### config.mk
export PLATFORM = asap7
export DESIGN_NAME = fir_xifu_wb_ctrl_flat
export DESIGN_NICKNAME = d
export VERILOG_FILES = /design/src/rtl/fir_xifu_wb_ctrl_if.sv /design/src/rtl/fir_xifu_wb_ctrl.sv /design/src/flat_wrapper.sv
export SDC_FILE = /design/constraint.sdc
export NUM_CORES = 1
export LEC_CHECK = 0
export BUFFER_PORTS_ARGS = -buffer_cell BUFx2_ASAP7_75t_R
export CORE_MARGIN = 2.5
export CORE_UTILIZATION = 60
export CORNER = WC
export CTS_BUF_LIST = BUFx4_ASAP7_75t_R
export DETAILED_ROUTE_END_ITERATION = 6
export PLACE_DENSITY = 0.84
export SYNTH_ARGS = -nofsm -noshare
export SYNTH_HDL_FRONTEND = slang
export SYNTH_SLANG_ARGS = --single-unit
### constraint.sdc
# times in ps, capacitances in fF
create_clock -name clk_i -period 670 [get_ports clk_i]
set_input_delay 33.5 -clock clk_i [delete_from_list [all_inputs] [get_ports clk_i]]
set_output_delay 33.5 -clock clk_i [all_outputs]
set_load 3 [all_outputs]
### src/rtl/fir_xifu_wb_ctrl_if.sv
// EX / memory-result / XIF-result / FIR-regfile signal bundle for the FIR XIFU writeback controller.
// master = surrounding pipeline, slave = fir_xifu_wb_ctrl.
interface fir_xifu_wb_ctrl_if #(
    parameter int DEPTH = 4,
    parameter int ID_W  = 4,
    parameter int RD_W  = 2
);
    logic            ex_valid_i;
    logic            ex_ready_o;
    logic [1:0]      ex_instr_i;
    logic [ID_W-1:0] ex_id_i;
    logic [RD_W-1:0] ex_rd_i;
    logic [4:0]      ex_rs1_i;
    logic [31:0]     ex_result_i;

    logic            mem_result_valid_i;
    logic [ID_W-1:0] mem_result_id_i;
    logic [31:0]     mem_result_rdata_i;

    logic            result_valid_o;
    logic            result_ready_i;
    logic [ID_W-1:0] result_id_o;
    logic [31:0]     result_data_o;
    logic [4:0]      result_rd_o;
    logic            result_we_o;

    logic            rf_we_o;
    logic [RD_W-1:0] rf_waddr_o;
    logic [31:0]     rf_wdata_o;

    modport master (
        output ex_valid_i, ex_instr_i, ex_id_i, ex_rd_i, ex_rs1_i, ex_result_i,
        output mem_result_valid_i, mem_result_id_i, mem_result_rdata_i,
        output result_ready_i,
        input  ex_ready_o, result_valid_o, result_id_o, result_data_o, result_rd_o, result_we_o,
        input  rf_we_o, rf_waddr_o, rf_wdata_o
    );

    modport slave (
        input  ex_valid_i, ex_instr_i, ex_id_i, ex_rd_i, ex_rs1_i, ex_result_i,
        input  mem_result_valid_i, mem_result_id_i, mem_result_rdata_i,
        input  result_ready_i,
        output ex_ready_o, result_valid_o, result_id_o, result_data_o, result_rd_o, result_we_o,
        output rf_we_o, rf_waddr_o, rf_wdata_o
    );
endinterface

### src/rtl/fir_xifu_wb_ctrl.sv
// In-order writeback scheduler for the FIR XIFU: FIFO of issued entries, head FSM, regfile port and XIF result.
// Optional macro FIR_XIFU_WB_BYPASS_EN: a matching mem result with result_ready_i=1 is returned in the same cycle.
module fir_xifu_wb_ctrl #(
    parameter int DEPTH = 4,
    parameter int ID_W  = 4,
    parameter int RD_W  = 2
) (
    input  logic                   clk_i,
    input  logic                   rst_i,
    fir_xifu_wb_ctrl_if.slave      bus,
    output logic [$clog2(DEPTH):0] count_o,
    output logic                   err_o
);
    localparam int PTR_W = $clog2(DEPTH);

    localparam logic [1:0] I_DOTP = 2'd0;
    localparam logic [1:0] I_LW   = 2'd1;
    localparam logic [1:0] I_SW   = 2'd2;
    localparam logic [1:0] I_NONE = 2'd3;

    typedef struct packed {
        logic [1:0]      instr;
        logic [ID_W-1:0] id;
        logic [RD_W-1:0] rd;
        logic [4:0]      rs1;
        logic [31:0]     result;
    } entry_t;

    typedef enum logic [1:0] {IDLE, WAIT_MEM, RESULT} state_e;

    entry_t          fifo_q [DEPTH];
    logic [PTR_W-1:0] wr_ptr_q, rd_ptr_q;
    logic [PTR_W:0]  count_q;
    state_e          state_q;
    logic            err_q;

    logic            res_valid_q;
    logic [ID_W-1:0] res_id_q;
    logic [31:0]     res_data_q;
    logic [4:0]      res_rd_q;

    entry_t head;
    logic   not_empty, ex_ready, push, pop;
    logic   mem_match, dotp_wr, lw_wr, rf_we, bypass;

    assign head      = fifo_q[rd_ptr_q];
    assign not_empty = (count_q != '0);
    assign ex_ready  = (count_q < (PTR_W+1)'(DEPTH));
    assign push      = bus.ex_valid_i && ex_ready;

    assign mem_match = bus.mem_result_valid_i && (state_q == WAIT_MEM) &&
                       (bus.mem_result_id_i == head.id);
    assign dotp_wr   = (state_q == IDLE) && not_empty && (head.instr == I_DOTP);
    assign lw_wr     = mem_match && (head.instr == I_LW);
    assign rf_we     = dotp_wr || lw_wr;

`ifdef FIR_XIFU_WB_BYPASS_EN
    assign bypass = mem_match && bus.result_ready_i;
`else
    assign bypass = 1'b0;
`endif

    // DOTP and NONE leave after exactly one cycle at head; memory ops leave on result handshake.
    assign pop = ((state_q == IDLE) && not_empty && ((head.instr == I_DOTP) || (head.instr == I_NONE))) ||
                 bypass || (res_valid_q && bus.result_ready_i);

    assign bus.ex_ready_o     = ex_ready;
    assign bus.rf_we_o        = rf_we;
    assign bus.rf_waddr_o     = rf_we ? head.rd : '0;
    assign bus.rf_wdata_o     = dotp_wr ? head.result : (lw_wr ? bus.mem_result_rdata_i : '0);

    assign bus.result_valid_o = res_valid_q || bypass;
    assign bus.result_id_o    = bypass ? head.id     : res_id_q;
    assign bus.result_data_o  = bypass ? head.result : res_data_q;
    assign bus.result_rd_o    = bypass ? head.rs1    : res_rd_q;
    assign bus.result_we_o    = res_valid_q || bypass;

    assign count_o = count_q;
    assign err_o   = err_q;

    always_ff @(posedge clk_i) begin
        if (rst_i) begin
            wr_ptr_q    <= '0;
            rd_ptr_q    <= '0;
            count_q     <= '0;
            state_q     <= IDLE;
            err_q       <= 1'b0;
            res_valid_q <= 1'b0;
            res_id_q    <= '0;
            res_data_q  <= '0;
            res_rd_q    <= '0;
        end else begin
            if (push) begin
                fifo_q[wr_ptr_q] <= '{instr: bus.ex_instr_i, id: bus.ex_id_i, rd: bus.ex_rd_i,
                                      rs1: bus.ex_rs1_i, result: bus.ex_result_i};
                wr_ptr_q <= wr_ptr_q + 1'b1;
            end
            if (pop)
                rd_ptr_q <= rd_ptr_q + 1'b1;
            if (push && !pop)
                count_q <= count_q + 1'b1;
            else if (pop && !push)
                count_q <= count_q - 1'b1;

            // Stray or mismatched strobes are flagged and otherwise ignored.
            if (bus.mem_result_valid_i && !mem_match)
                err_q <= 1'b1;

            case (state_q)
                IDLE: begin
                    if (not_empty && ((head.instr == I_LW) || (head.instr == I_SW)))
                        state_q <= WAIT_MEM;
                end
                WAIT_MEM: begin
                    if (bypass) begin
                        state_q <= IDLE;
                    end else if (mem_match) begin
                        state_q     <= RESULT;
                        res_valid_q <= 1'b1;
                        res_id_q    <= head.id;
                        res_data_q  <= head.result;
                        res_rd_q    <= head.rs1;
                    end
                end
                RESULT: begin
                    if (bus.result_ready_i) begin
                        state_q     <= IDLE;
                        res_valid_q <= 1'b0;
                    end
                end
                default: state_q <= IDLE;
            endcase
        end
    end
endmodule

### src/flat_wrapper.sv
// flat-port wrapper written by rule: the top's interface ports become plain ports
module fir_xifu_wb_ctrl_flat 
#(
    parameter int DEPTH = 4,
    parameter int ID_W  = 4,
    parameter int RD_W  = 2
)
  (clk_i, rst_i, count_o, err_o, bus_ex_valid_i, bus_ex_instr_i, bus_ex_id_i, bus_ex_rd_i, bus_ex_rs1_i, bus_ex_result_i, bus_mem_result_valid_i, bus_mem_result_id_i, bus_mem_result_rdata_i, bus_result_ready_i, bus_ex_ready_o, bus_result_valid_o, bus_result_id_o, bus_result_data_o, bus_result_rd_o, bus_result_we_o, bus_rf_we_o, bus_rf_waddr_o, bus_rf_wdata_o);
  fir_xifu_wb_ctrl_if #(.DEPTH(DEPTH), .ID_W(ID_W), .RD_W(RD_W)) bus_i ();
  input  logic clk_i;
  input  logic rst_i;
  output logic [$clog2(DEPTH):0] count_o;
  output logic err_o;
  input wire logic [$bits(bus_i.ex_valid_i)-1:0] bus_ex_valid_i;
  input wire logic [$bits(bus_i.ex_instr_i)-1:0] bus_ex_instr_i;
  input wire logic [$bits(bus_i.ex_id_i)-1:0] bus_ex_id_i;
  input wire logic [$bits(bus_i.ex_rd_i)-1:0] bus_ex_rd_i;
  input wire logic [$bits(bus_i.ex_rs1_i)-1:0] bus_ex_rs1_i;
  input wire logic [$bits(bus_i.ex_result_i)-1:0] bus_ex_result_i;
  input wire logic [$bits(bus_i.mem_result_valid_i)-1:0] bus_mem_result_valid_i;
  input wire logic [$bits(bus_i.mem_result_id_i)-1:0] bus_mem_result_id_i;
  input wire logic [$bits(bus_i.mem_result_rdata_i)-1:0] bus_mem_result_rdata_i;
  input wire logic [$bits(bus_i.result_ready_i)-1:0] bus_result_ready_i;
  output wire logic [$bits(bus_i.ex_ready_o)-1:0] bus_ex_ready_o;
  output wire logic [$bits(bus_i.result_valid_o)-1:0] bus_result_valid_o;
  output wire logic [$bits(bus_i.result_id_o)-1:0] bus_result_id_o;
  output wire logic [$bits(bus_i.result_data_o)-1:0] bus_result_data_o;
  output wire logic [$bits(bus_i.result_rd_o)-1:0] bus_result_rd_o;
  output wire logic [$bits(bus_i.result_we_o)-1:0] bus_result_we_o;
  output wire logic [$bits(bus_i.rf_we_o)-1:0] bus_rf_we_o;
  output wire logic [$bits(bus_i.rf_waddr_o)-1:0] bus_rf_waddr_o;
  output wire logic [$bits(bus_i.rf_wdata_o)-1:0] bus_rf_wdata_o;
  assign bus_i.ex_valid_i = bus_ex_valid_i;
  assign bus_i.ex_instr_i = bus_ex_instr_i;
  assign bus_i.ex_id_i = bus_ex_id_i;
  assign bus_i.ex_rd_i = bus_ex_rd_i;
  assign bus_i.ex_rs1_i = bus_ex_rs1_i;
  assign bus_i.ex_result_i = bus_ex_result_i;
  assign bus_i.mem_result_valid_i = bus_mem_result_valid_i;
  assign bus_i.mem_result_id_i = bus_mem_result_id_i;
  assign bus_i.mem_result_rdata_i = bus_mem_result_rdata_i;
  assign bus_i.result_ready_i = bus_result_ready_i;
  assign bus_ex_ready_o = bus_i.ex_ready_o;
  assign bus_result_valid_o = bus_i.result_valid_o;
  assign bus_result_id_o = bus_i.result_id_o;
  assign bus_result_data_o = bus_i.result_data_o;
  assign bus_result_rd_o = bus_i.result_rd_o;
  assign bus_result_we_o = bus_i.result_we_o;
  assign bus_rf_we_o = bus_i.rf_we_o;
  assign bus_rf_waddr_o = bus_i.rf_waddr_o;
  assign bus_rf_wdata_o = bus_i.rf_wdata_o;
  fir_xifu_wb_ctrl #(.DEPTH(DEPTH), .ID_W(ID_W), .RD_W(RD_W)) u_core (.clk_i(clk_i), .rst_i(rst_i), .bus(bus_i), .count_o(count_o), .err_o(err_o));
endmodule
Word-level counts from Yosys, hierarchy flattened

Memory sizes are Yosys's and may differ from the RTL's. A register that Yosys moved wholly into a read port is not among the register bits.
Index checks and enable logic that the tools add are counted.

Add/sub/neg operators: 4
Multiply operators: 0
Div/mod/pow operators: 0
Order comparisons: 1
Eq/ne operators: 9
Shifts and indexed selects: 0
Mux-type cells: 17
Bitwise gates (word level): 0
Reductions and logical operators: 27

Operator list:

| kind                                                                     | number |
|---|---|
| 32-bit 2-to-1 mux                                                        | 2 |
| 1-bit logical AND                                                        | 12 |
| 2-bit 2-to-1 mux                                                         | 6 |
| 2-bit equality test (second input constant)                              | 3 |
| 3-bit 2-to-1 mux                                                         | 2 |
| 2-bit one-hot mux with 3 select lines                                    | 1 |
| 3-bit AND reduction                                                      | 2 |
| 1-bit 2-to-1 mux                                                         | 5 |
| 2-bit by 1-bit adder with 2-bit output (second input constant)           | 2 |
| 2-bit by 1-bit equality test with 1-bit output (second input constant)   | 2 |
| 4-bit equality test                                                      | 1 |
| 2-bit logical NOT                                                        | 2 |
| 1-bit logical OR                                                         | 4 |
| 2-bit inequality test (second input constant)                            | 2 |
| 2-bit nonzero test                                                       | 2 |
| 3-bit by 1-bit adder with 3-bit output (second input constant)           | 1 |
| 1-bit logical NOT                                                        | 3 |
| 3-bit less-than comparator (second input constant)                       | 1 |
| 3-bit nonzero test                                                       | 1 |
| 3-bit by 1-bit subtractor with 3-bit output (second input constant)      | 1 |
| 2-bit by 1-bit inequality test with 1-bit output (second input constant) | 1 |
| 1-bit one-hot mux with 2 select lines                                    | 1 |
| 2-bit AND reduction                                                      | 1 |

Register bits after elaboration: 52
Latch bits: 0
RAM bits: 180
Memory bits (read-only): 0
Input bits: 86
Output and inout bits: 83
Word-level logic and storage cells: 68
Memories: 1

Memory list:

| memory        | words | bits a word | rd ports | clocked after Yosys merged registers in | write ports | RTL line               | text |
|---|---|---|---|---|---|---|---|
| u_core.fifo_q | 4     | 45          | 1        | 1                                       | 1           | fir_xifu_wb_ctrl.sv:31 | `entry_t fifo_q [DEPTH];` |

Logic depth before layout (Yosys ltp)

Gate-level depths: netlist of run 1.

Depth in word-level cells: 7
Mapped depth: 13
Mapped depth without buffers: 10

Worst setup path before layout of run 1

No wires, ideal clock.

Path kind: reg2reg
Start: reg with a tool-made name
End: reg u_core.count_q[2] (netlist: u_core.count_o[2])
Library setup time: 27.6 ps
Arrival: 556.9 ps
Data required time: 642.4 ps
Path slack: 85.5 ps
Cell stages (with the launch flop): 14
Path buffers: 3
Period minus slack after synthesis: 584.5 ps
Path through: DFFHQNx1 > BUFx6f > BUFx12f > AND2x2 > AO211x2 > AOI211x1 > OA31x2 > NAND2x1 > FAx1 > INVx1 > OR3x1 > OAI21x1 > OA211x2 > BUFx2

RTL lines:

| item                   | RTL line                | text |
|---|---|---|
| end signal: assignment | fir_xifu_wb_ctrl.sv:101 | `count_q <= count_q + 1'b1;` |
| end signal: assignment | fir_xifu_wb_ctrl.sv:103 | `count_q <= count_q - 1'b1;` |
| end: declaration       | fir_xifu_wb_ctrl.sv:33  | `logic [PTR_W:0] count_q;` |

==> results of run 1 <==
## state kept, by name, indices dropped and copies added (netlist names), named ones only
signal / cells
u_core.rd_ptr_q: 2
u_core.wr_ptr_q: 2
u_core.err_o: 1
u_core.res_rd_q: 5
u_core.count_o: 3
u_core.res_valid_q: 1
u_core.res_data_q: 32
u_core.fifo_q: 180
u_core.state_q: 2
u_core.res_id_q: 4
## worst register-to-register path, stage delays in order (launching register included)
cell and delay (ps):
DFFHQNx3 133, BUFx6f 51, AND2x2 37, AO211x2 40
AOI211x1 51, OA31x2 79, NAND2x1 26, FAx1 47
INVx1 34, OR3x1 55, OAI21x1 14, OA211x2 43
## through the flow
step | power [uW] | area [sq um] | instances
floorplan | 1270 | 161 | 1270
global placement | 1340 | 172 | 1489
detailed placement | 1350 | 172 | 1489
CTS | 1670 | 196 | 1751
global route | 1740 | 196 | 1751
finish | 1680 | 196 | 1751
## worst max-delay path by stage
stage          startpoint           endpoint  slack [ps]  cells after the start
6_report         register  bus_rf_waddr_o[1]         -13                      8
5_1_grt          register  bus_rf_waddr_o[0]         -33                      9
4_1_cts          register  bus_rf_waddr_o[1]         -11                      9
3_5_place_dp     register  u_core.count_o[2]          40                     10
3_3_place_gp     register  u_core.count_o[2]          53                     10
2_1_floorplan    register  u_core.count_o[2]          86                     13
## per-layer routing
layer  global-route usage  vias to the layer above  routed length [um]
M1                      -                     4919                   -
M2                  0.205                     6361                1330
M3                  0.200                      752                1840
M4                 0.0273                      159                 394
M5                 0.0267                        0                 161
M6                      0                        0                   0
M7                      0                        -                   0
## timing repair
action / CTS / global route
setup buffers: 4 / 0
hold endpoints to repair: 203 / 0
gates resized for setup: 76 / 2
setup endpoints to repair: 35 / 35
hold buffers: 188 / 0
## power by group through the flow
stage	clock, uW	sequential, uW	combinational, uW
2_1_floorplan	0	685	581
3_3_place_gp	0	696	649
3_5_place_dp	0	697	656
4_1_cts	252	684	735
5_1_grt	265	693	778
6_report	253	685	740
## final cells by class
cell class              instances  area share
multi-input cells             800       0.405
flip-flops and latches        234       0.348
repair buffers                392       0.163
clock buffers                  66      0.0344
inverters                     135      0.0302
well taps                     120      0.0178
clock inverters                 4     0.00134
## Yosys cell counts (all sizes together)
cell type,instances
BUF,101
OA211,81
OA21,38
OR3,7
AND4,48
AND3,8
OAI21,6
XNOR2,2
OR2,7
FA,1
AO21,223
XOR2,2
NOR2,218
INV,135
AO32,1
AOI22,1
DFFHQN,234
OA31,1
AOI21,2
AND5,2
AND2,18
AO22,1
AOI211,43
NAND3,1
OR4,1
NAND2,84
OA22,2
AO211,2
## cell families (layout without fill, tap and decap cells)
group | after synthesis | after routing
AOI/OAI and AO/OA | 401 | 401
and+or+nand+nor | 394 | 394
buffers and inverters | 236 | 597
DFF | 234 | 234
xor gates and xnor gates | 4 | 4
adders and majority gates | 1 | 1
==> impl_metrics.ini, run 1 <==
[yosys]
synth_comb_area_leader = compound AO/OA/AOI/OAI gates
synth_top_cell_by_area = DFFHQNx1
ys_ff_latch = 234
synthXorXnorAreaFrac = 0.00397
syn-cell-area_sq_um = 161
synth.avg_cell_area_sq_um = 0.127
synth-seq-area-share = 0.423
synth_fa_ha_area_frac = 0.00126
synth_compound_area_frac = 0.267
synth_cells = 1270
yosysUniqueCellTypes = 34
synth_simple_gate_area_frac = 0.220
syn-num-nets = 1357
synthTopCellsByArea = DFFHQNx1 42%, NOR2x1 12%, AO21x1 11%
yosysWarnings = 1
synth_top_area_frac = 0.423

[timing]
finalCritPeriodShare = 1.02
setup_viol = 35
fin_crit_ps = 683
drv_slew = 0
clock.fmax_mhz = 1460
hold_violations = 0
worst_pin_slew_ps = 245
rsz0062_at_grt = yes
fin_ws_ps = -13.2
max-slew-margin-rel = 0.235
clock_skew_ps = 11.4
setup-tns-final_ps = -319
holdWs_ps = 9.26

[setup_path]
crit_top_cell = BUFx6f
crit_path_start_kind = register
r2r_slack_ps = 44
crit_slowest_cell = DFFHQNx3
timing_worst_setup_path_type = reg -> out
cp.arrival_ps = 650
critPathCaptureType = output pin
crit_fanout = 17
critPathMaxStageDelay_ps = 133
reg2reg_to = u_core.count_o[2]
cp_cell_sequence = NAND2x1 > OA211x2 > OR3x1 > AND5x1 > AND4x2 > BUFx6f > OA22x2 > BUFx6f
cp.required_ps = 637
r2r_cells = 11
cp_top_family = simple AND/OR/NAND/NOR gates
cp_num_buf_inv = 2

[finish]
syn_to_final_growth_pct = 21.4
ff_latch_area_sq_um = 68.3
nets = 1692
antenna_cells = 0
layout_common_cells = 334 x BUFx2, 232 x DFFHQNx1, 218 x NOR2x1
final_util = 0.740
drive_gt1_frac = 0.397
fill_cells = 1318
multiInputGateArea_sq_um = 79.4
layout_commonest_cell = BUFx2

[clocking]
clock_sinks = 234
path_clk_slew_ps = 28
cts_root_buf = BUFx4
htree_levels = 2
cts_tree = built
cts_made_buffers = 42
clockBufferDepth = 3
clk_latency_ps = 138

[min_path]
whs_path_depth = 5
hp-class = in -> reg
min_from = bus_ex_valid_i
hold_end = u_core.count_o[2]

[floorplanning]
coreArea_sq_um = 265
die_w_um = 21.4
dieArea_sq_um = 458
io_pins = 169
die_y_um = 21.4
row_count = 60
start_util = 0.609

[routing]
drt-initial-drc-count = 192
wl_per_cell_um = 2.13
drc = 0
vias = 12191
routed_wl_um = 3720
final_antenna_net_count = 0
drtPass1Iterations = 4
vias_per_cell = 6.96

[power_and_ir_drop]
vdd_ir_drop_max_v = 0.00460
pwr-share-seq = 0.408
switching_share = 0.324
p_clk_frac = 0.151
p_leak_uw = 2.46
p_comb_frac = 0.441
power_switching_uw = 544
power_density_mw_per_mm2 = 8550
p_int_uw = 1130

[placement]
dp_hpwl_um = 2410
place_ws_ps = 40.4
place_congestion = 0.540
port_buffers = 168

[grt]
grt_max_degree = 99
grt_pass1_vias = 11329
grt_usage = 0.0949
gr-total-overflow = 0
grt_pass1_wl_um = 5790

[outcome]
status = finished with violations
failed_checks = negative setup slack

[flow_run]
maxCapViolations = 0
Power figures use the tool's default switching activity.
==> run 2, diff against run 1 <==
- ABC_AREA: default -> 1
==> run 2 against run 1 <==
Synthesized cell count down 1.7%. Critical endpoint unchanged. Count of clock-buffer cells in the layout is 11 lower. Combinational power is 2% higher. Wire length rose by 1.2%. The run still ends with negative setup slack unresolved. Setup slack gained 11 ps. Worst hold slack worse by 0.31 ps. Flip-flop and latch count unchanged. Global-route usage is 0.27 points higher. Largest cell class unchanged. First-iteration DRC count rose by 28%. Register-to-register slack better by 12 ps. Area after synthesis shrank 1.9%.
==> impl_metrics.ini, run 2 <==
[timing]
clock.fmax_mhz = 1490
setup-tns-final_ps = -15.2
setup_viol = 13
fin_crit_ps = 672
max-slew-margin-rel = 0.215
clock_skew_ps = 11.0
fin_ws_ps = -2.01
rsz0062_at_grt = yes
drv_slew = 0
worst_pin_slew_ps = 251
finalCritPeriodShare = 1.00
hold_violations = 0
holdWs_ps = 8.94

[finish]
layout_commonest_cell = BUFx2
largest_reg_flops = 180
nets = 1708
fill_cells = 1210
drive_gt1_frac = 0.319
largestRegisters = u_core.fifo_q (180), u_core.res_data_q (32), u_core.res_rd_q (5)
layout_common_cells = 356 x BUFx2, 327 x AO21x1, 232 x DFFHQNx1
syn_to_final_growth_pct = 23.9
antenna_cells = 0
fin_cells = 1766
top_register = u_core.fifo_q

[min_path]
hp-class = in -> reg
whs_path_depth = 5

[setup_path]
cp_num_buf_inv = 5
reg2reg_to = u_core.err_o
cp.depth = 11
cp.required_ps = 637
timing_worst_setup_path_type = reg -> out
r2r_slack_ps = 56
crit_path_start_kind = register
worstSetupEndpoint = bus_rf_waddr_o[1]
crit_fanout = 13
critPathMaxStageDelay_ps = 123
r2r_cells = 16
cp.arrival_ps = 639
critPathCaptureType = output pin
crit_top_cell = NOR2x1
crit_slowest_cell = DFFHQNx3
cp_top_family = buffers and inverters
cp_cell_sequence = BUFx6f > BUFx2 > INVx4 > NOR2x2 > NOR2x1 > NOR2x1 > NAND2x1 > OR2x6 > BUFx12f > AOI21x1 > BUFx3

[routing]
drc = 0
final_antenna_net_count = 0
drt-initial-drc-count = 245
vias_per_cell = 6.81
drtPass1Iterations = 4
vias = 12031
routed_wl_um = 3770
wl_per_cell_um = 2.13

[power_and_ir_drop]
power_density_mw_per_mm2 = 8400
vdd_ir_drop_max_v = 0.00418
power_uw = 1650
p_leak_uw = 2.45

[grt]
grt_max_degree = 91
gr-total-overflow = 0
grt_usage = 0.0975
grt_pass1_wl_um = 5870
grt_pass1_vias = 11073

[yosys]
synth_common_cells = 327 x AO21x1, 234 x DFFHQNx1, 198 x NOR2x1, 112 x NAND2x1, 92 x INVx1
synth_top_cell_by_area = DFFHQNx1
synth.avg_cell_area_sq_um = 0.127
yosysUniqueCellTypes = 24
synthTopCellsByArea = DFFHQNx1 43%, AO21x1 18%, NOR2x1 11%
synthArstFlopShare = 0
ys_ff_latch = 234
synth-seq-area-share = 0.431
yosysWarnings = 1
synth_top_area_frac = 0.431
synth_most_common_cell = AO21x1
syn-cell-area_sq_um = 158
synth_cells = 1248
syn-num-nets = 1335
ys.flop_type = DFFHQNx1

[placement]
dp_hpwl_um = 2360
place_congestion = 0.541
port_buffers = 168
dp_cells = 1468

[flow_run]
maxCapViolations = 0

[clocking]
htree_levels = 2
path_clk_slew_ps = 27
clockBufferDepth = 3
cts_root_buf = BUFx4
cts_tree = built
cts_made_buffers = 41
clk_latency_ps = 138
clock_sinks = 234

[floorplanning]
start_util = 0.613
die_w_um = 21.2
row_count = 59
coreArea_sq_um = 258
io_pins = 169
die_y_um = 21.2
dieArea_sq_um = 451

[outcome]
failed_checks = negative setup slack
status = finished with violations
==> run 2: stage by stage <==
| step | worst slack, ps | area [sq um] | util |
|---|---|---|---|
| after floorplan | 123 | 158 | - |
| after global placement | 79.7 | 170 | 0.657 |
| after detailed placement | 76.9 | 170 | 0.657 |
| after CTS | 1.54 | 195 | 0.757 |
| after global routing | -26.2 | 196 | 0.760 |
| final | -2.01 | 196 | 0.760 |
==> run 2: layout make-up <==
type / count / area, sq um / share of cell area
inverter: 93 / 4.24 / 0.0216
clock buffer: 55 / 5.61 / 0.0286
clock inverter: 15 / 0.904 / 0.00461
tap: 118 / 3.44 / 0.0175
sequential: 234 / 68.3 / 0.348
timing repair buffer: 421 / 34.3 / 0.175
multi-input combinational: 829 / 79.3 / 0.404
timing repair inverter: 1 / 0.0875 / 0.000446
==> run 2: power breakdown <==
part | switching (uW) | internal, uW
clock | 117 | 119
sequential | 90.1 | 569
combinational | 374 | 377
==> run 2: worst min path at each step <==
| stage | startpoint | end |
|---|---|---|
| 6_report | rst_i | u_core.res_id_q[3] |
| 4_1_cts | bus_result_ready_i | u_core.res_valid_q |
| 2_1_floorplan | bus_ex_result_i[21] | u_core.fifo_q[0][21] |
| 5_1_grt | rst_i | u_core.res_id_q[3] |
| 3_5_place_dp | bus_ex_result_i[12] | u_core.fifo_q[0][12] |
| 3_3_place_gp | u_core.res_valid_q | u_core.res_valid_q |
==> run 2: cell families (layout without fill, tap and decap cells) <==
kind of cell / after synthesis / count (layout) / synth area share
AO/OA/AOI/OAI: 456 / 456 / 0.276
XOR/XNOR: 3 / 3 / 0.00304
adder cells (fa/ha/maj): 1 / 1 / 0.00129
buffers and inverters: 185 / 585 / 0.0707
flip-flops: 234 / 234 / 0.431
AND/OR/NAND/NOR: 369 / 369 / 0.218
==> run 2: what timing repair did <==
item | 4_1_cts | 5_1_grt
pin swaps | 13 | 12
setup buffers | 19 | 5
hold endpoints to repair | 189 | 0
gates cloned | 9 | 0
gates resized for setup | 89 | 5
setup endpoints to repair | 35 | 35
hold buffers | 195 | 0
==> run 2: worst min-delay path, delay by kind of cell <==
kind	cells	cell delay, ps
buffers and inverters	4	114
AO/OA/AOI/OAI	1	18
==> run 2: per-layer routing <==
metal,track usage,up-vias,routed length (um)
M7,0,-,0
M6,0,0,0
M5,0.0285,4,165
M4,0.0337,147,534
M3,0.181,820,1650
M2,0.234,6219,1410
M1,-,4841,-
==> run 3, diff against run 2 <==
- CORE_UTILIZATION: 60 -> 53
- CTS_BUF_LIST: BUFx4_ASAP7_75t_R -> BUFx8_ASAP7_75t_R
- PLACE_DENSITY: 0.84 -> 0.76
==> run 3 against run 2 <==
The run now ends clean. Combinational power down 12%. Final cell count down 7.6%. Die area increased by 10%. Critical endpoint is now bus_rf_wdata_o[19].
==> impl_metrics.ini, run 3 (synthesis gave the netlist of run 2 again) <==
[routing]
final_antenna_net_count = 0
drc = 0
vias_per_cell = 6.84
vias = 11154
routed_wl_um = 3420
drtPass1Iterations = 4
wl_per_cell_um = 2.10
drt-initial-drc-count = 236

[power_and_ir_drop]
p_leak_uw = 2.23
vdd_ir_drop_max_v = 0.00364
power_density_mw_per_mm2 = 8470

[grt]
grt_use_m3 = 0.144
grt_pass1_wl_um = 5350
grt_pass1_vias = 10034
m4_usage = 0.0234
grt_max_degree = 91
top_usage_layer = M2
use_m2 = 0.202
gr-total-overflow = 0
grt_usage = 0.0806

[setup_path]
cp_num_buf_inv = 3
cp.arrival_ps = 610
critPathCaptureType = output pin
timing_worst_setup_path_type = reg -> out
cp_top_family = buffers and inverters
crit_slowest_cell = DFFHQNx3
cp.required_ps = 637
critPathMaxStageDelay_ps = 130
cp_cell_sequence = BUFx6f > BUFx6f > AO21x1 > AO21x1 > NAND2x1 > NAND2x1 > OAI21x1 > BUFx2
crit_path_start_kind = register
r2r_slack_ps = 96
crit_fanout = 78

[clocking]
cts_tree = built
clk_latency_ps = 118
clockBufferDepth = 3
path_clk_slew_ps = 24
cts_root_buf = BUFx8
clock_sinks = 234
cts_made_buffers = 28
htree_levels = 1

[timing]
hold_violations = 0
rsz0062_at_grt = no
clock.fmax_mhz = 1550
max-slew-margin-rel = 0.0707
clock_skew_ps = 7.79
setup_viol = 0
worst_pin_slew_ps = 297
fin_crit_ps = 643
finalCritPeriodShare = 0.960
setup-tns-final_ps = 0
drv_slew = 0

[finish]
top_register = u_core.fifo_q
layout_common_cells = 327 x AO21x1, 276 x BUFx2, 232 x DFFHQNx1
largestRegisters = u_core.fifo_q (180), u_core.res_data_q (32), u_core.res_rd_q (5)
syn_to_final_growth_pct = 16.9
fin_cells = 1631
final_util = 0.631
layout_commonest_cell = AO21x1
nets = 1575
drive_gt1_frac = 0.245
antenna_cells = 0
fill_cells = 1612
largest_reg_flops = 180

[floorplanning]
die_w_um = 22.3
io_pins = 169
dieArea_sq_um = 496
row_count = 63
start_util = 0.540
coreArea_sq_um = 293
die_y_um = 22.3

[placement]
dp_cells = 1474
place_congestion = 0.534
dp_hpwl_um = 2320
port_buffers = 168

[outcome]
status = complete, no violations

[flow_run]
maxCapViolations = 0

[min_path]
hp-class = in -> reg
==> run 3: cell count changes in the layout (fill, tap and decap cells not counted), moves of 8 or more <==
cell | previous run | this run
INVx1 | 90 | 100
BUFx8 | 1 | 34
INVx2 | 14 | 4
BUFx2 | 356 | 276
BUFx3 | 40 | 10
BUFx12f | 9 | 1
BUFx4 | 55 | 0
==> run 3: per-stage QoR <==
stage | worst slack [ps] | hold slack [ps] | total power, uW | area (sq um)
floorplan | 123 | 46.2 | 1210 | 158
global placement | 82.7 | 77.7 | 1310 | 170
detailed placement | 70.5 | 78.3 | 1310 | 170
CTS | 1.15 | 0.391 | 1570 | 184
global route | 4.29 | 1.31 | 1620 | 185
finish | 26.8 | 5.62 | 1570 | 185
==> run 3: final timing paths <==
kind                                to                  from  depth (start not counted)
setup / recovery    bus_rf_wdata_o[19]              register                          8
hold / removal    u_core.fifo_q[2][13]   bus_ex_result_i[13]                          4
setup reg to reg  u_core.res_data_q[9]              register                         11
hold reg to reg   u_core.res_data_q[3]  u_core.res_data_q[3]                          1
==> run 3: cell type report <==
class / instances / area [sq um] / area share
Multi-Input combinational cell: 829 / 79.0 / 0.427
Timing Repair Buffer: 302 / 23.3 / 0.126
Sequential cell: 234 / 68.3 / 0.369
Clock buffer: 34 / 5.95 / 0.0322
Tap cell: 126 / 3.67 / 0.0199
Inverter: 93 / 4.18 / 0.0226
Clock inverter: 13 / 0.612 / 0.00331
==> run 3: report_power, final <==
| group | internal, uW | switching (uW) | total [uW] |
|---|---|---|---|
| logic | 320 | 340 | 661 |
| clock network | 137 | 110 | 247 |
| registers | 570 | 89.3 | 660 |
==> run 3: worst register-to-register path, stage by stage, from the launching register on <==
cell and delay [ps]:
DFFHQNx3 130, INVx6 36, NAND2x1 23, NAND3x1 23, AND2x2 39, NOR2x1 18
OAI21x1 27, NOR2x2 25, NAND2x2 20, BUFx5 106, OAI21x1 73, AOI21x1 26
==> run 3: what timing repair did <==
item	in CTS	in global routing
pin swaps	0	1
hold buffers	100	1
hold endpoints to repair	191	1
resized for setup	7	12
setup buffers	4	5
endpoints found under the setup margin	31	30
==> run 3: layer usage <==
| metal | wire [um] | vias to the layer above | part of all wire |
|---|---|---|---|
| M7 | 0 | - | 0 |
| M6 | 0 | 0 | 0 |
| M5 | 150 | 0 | 0.044 |
| M4 | 344 | 135 | 0.10 |
| M3 | 1460 | 586 | 0.43 |
| M2 | 1470 | 5868 | 0.43 |
| M1 | - | 4565 | - |
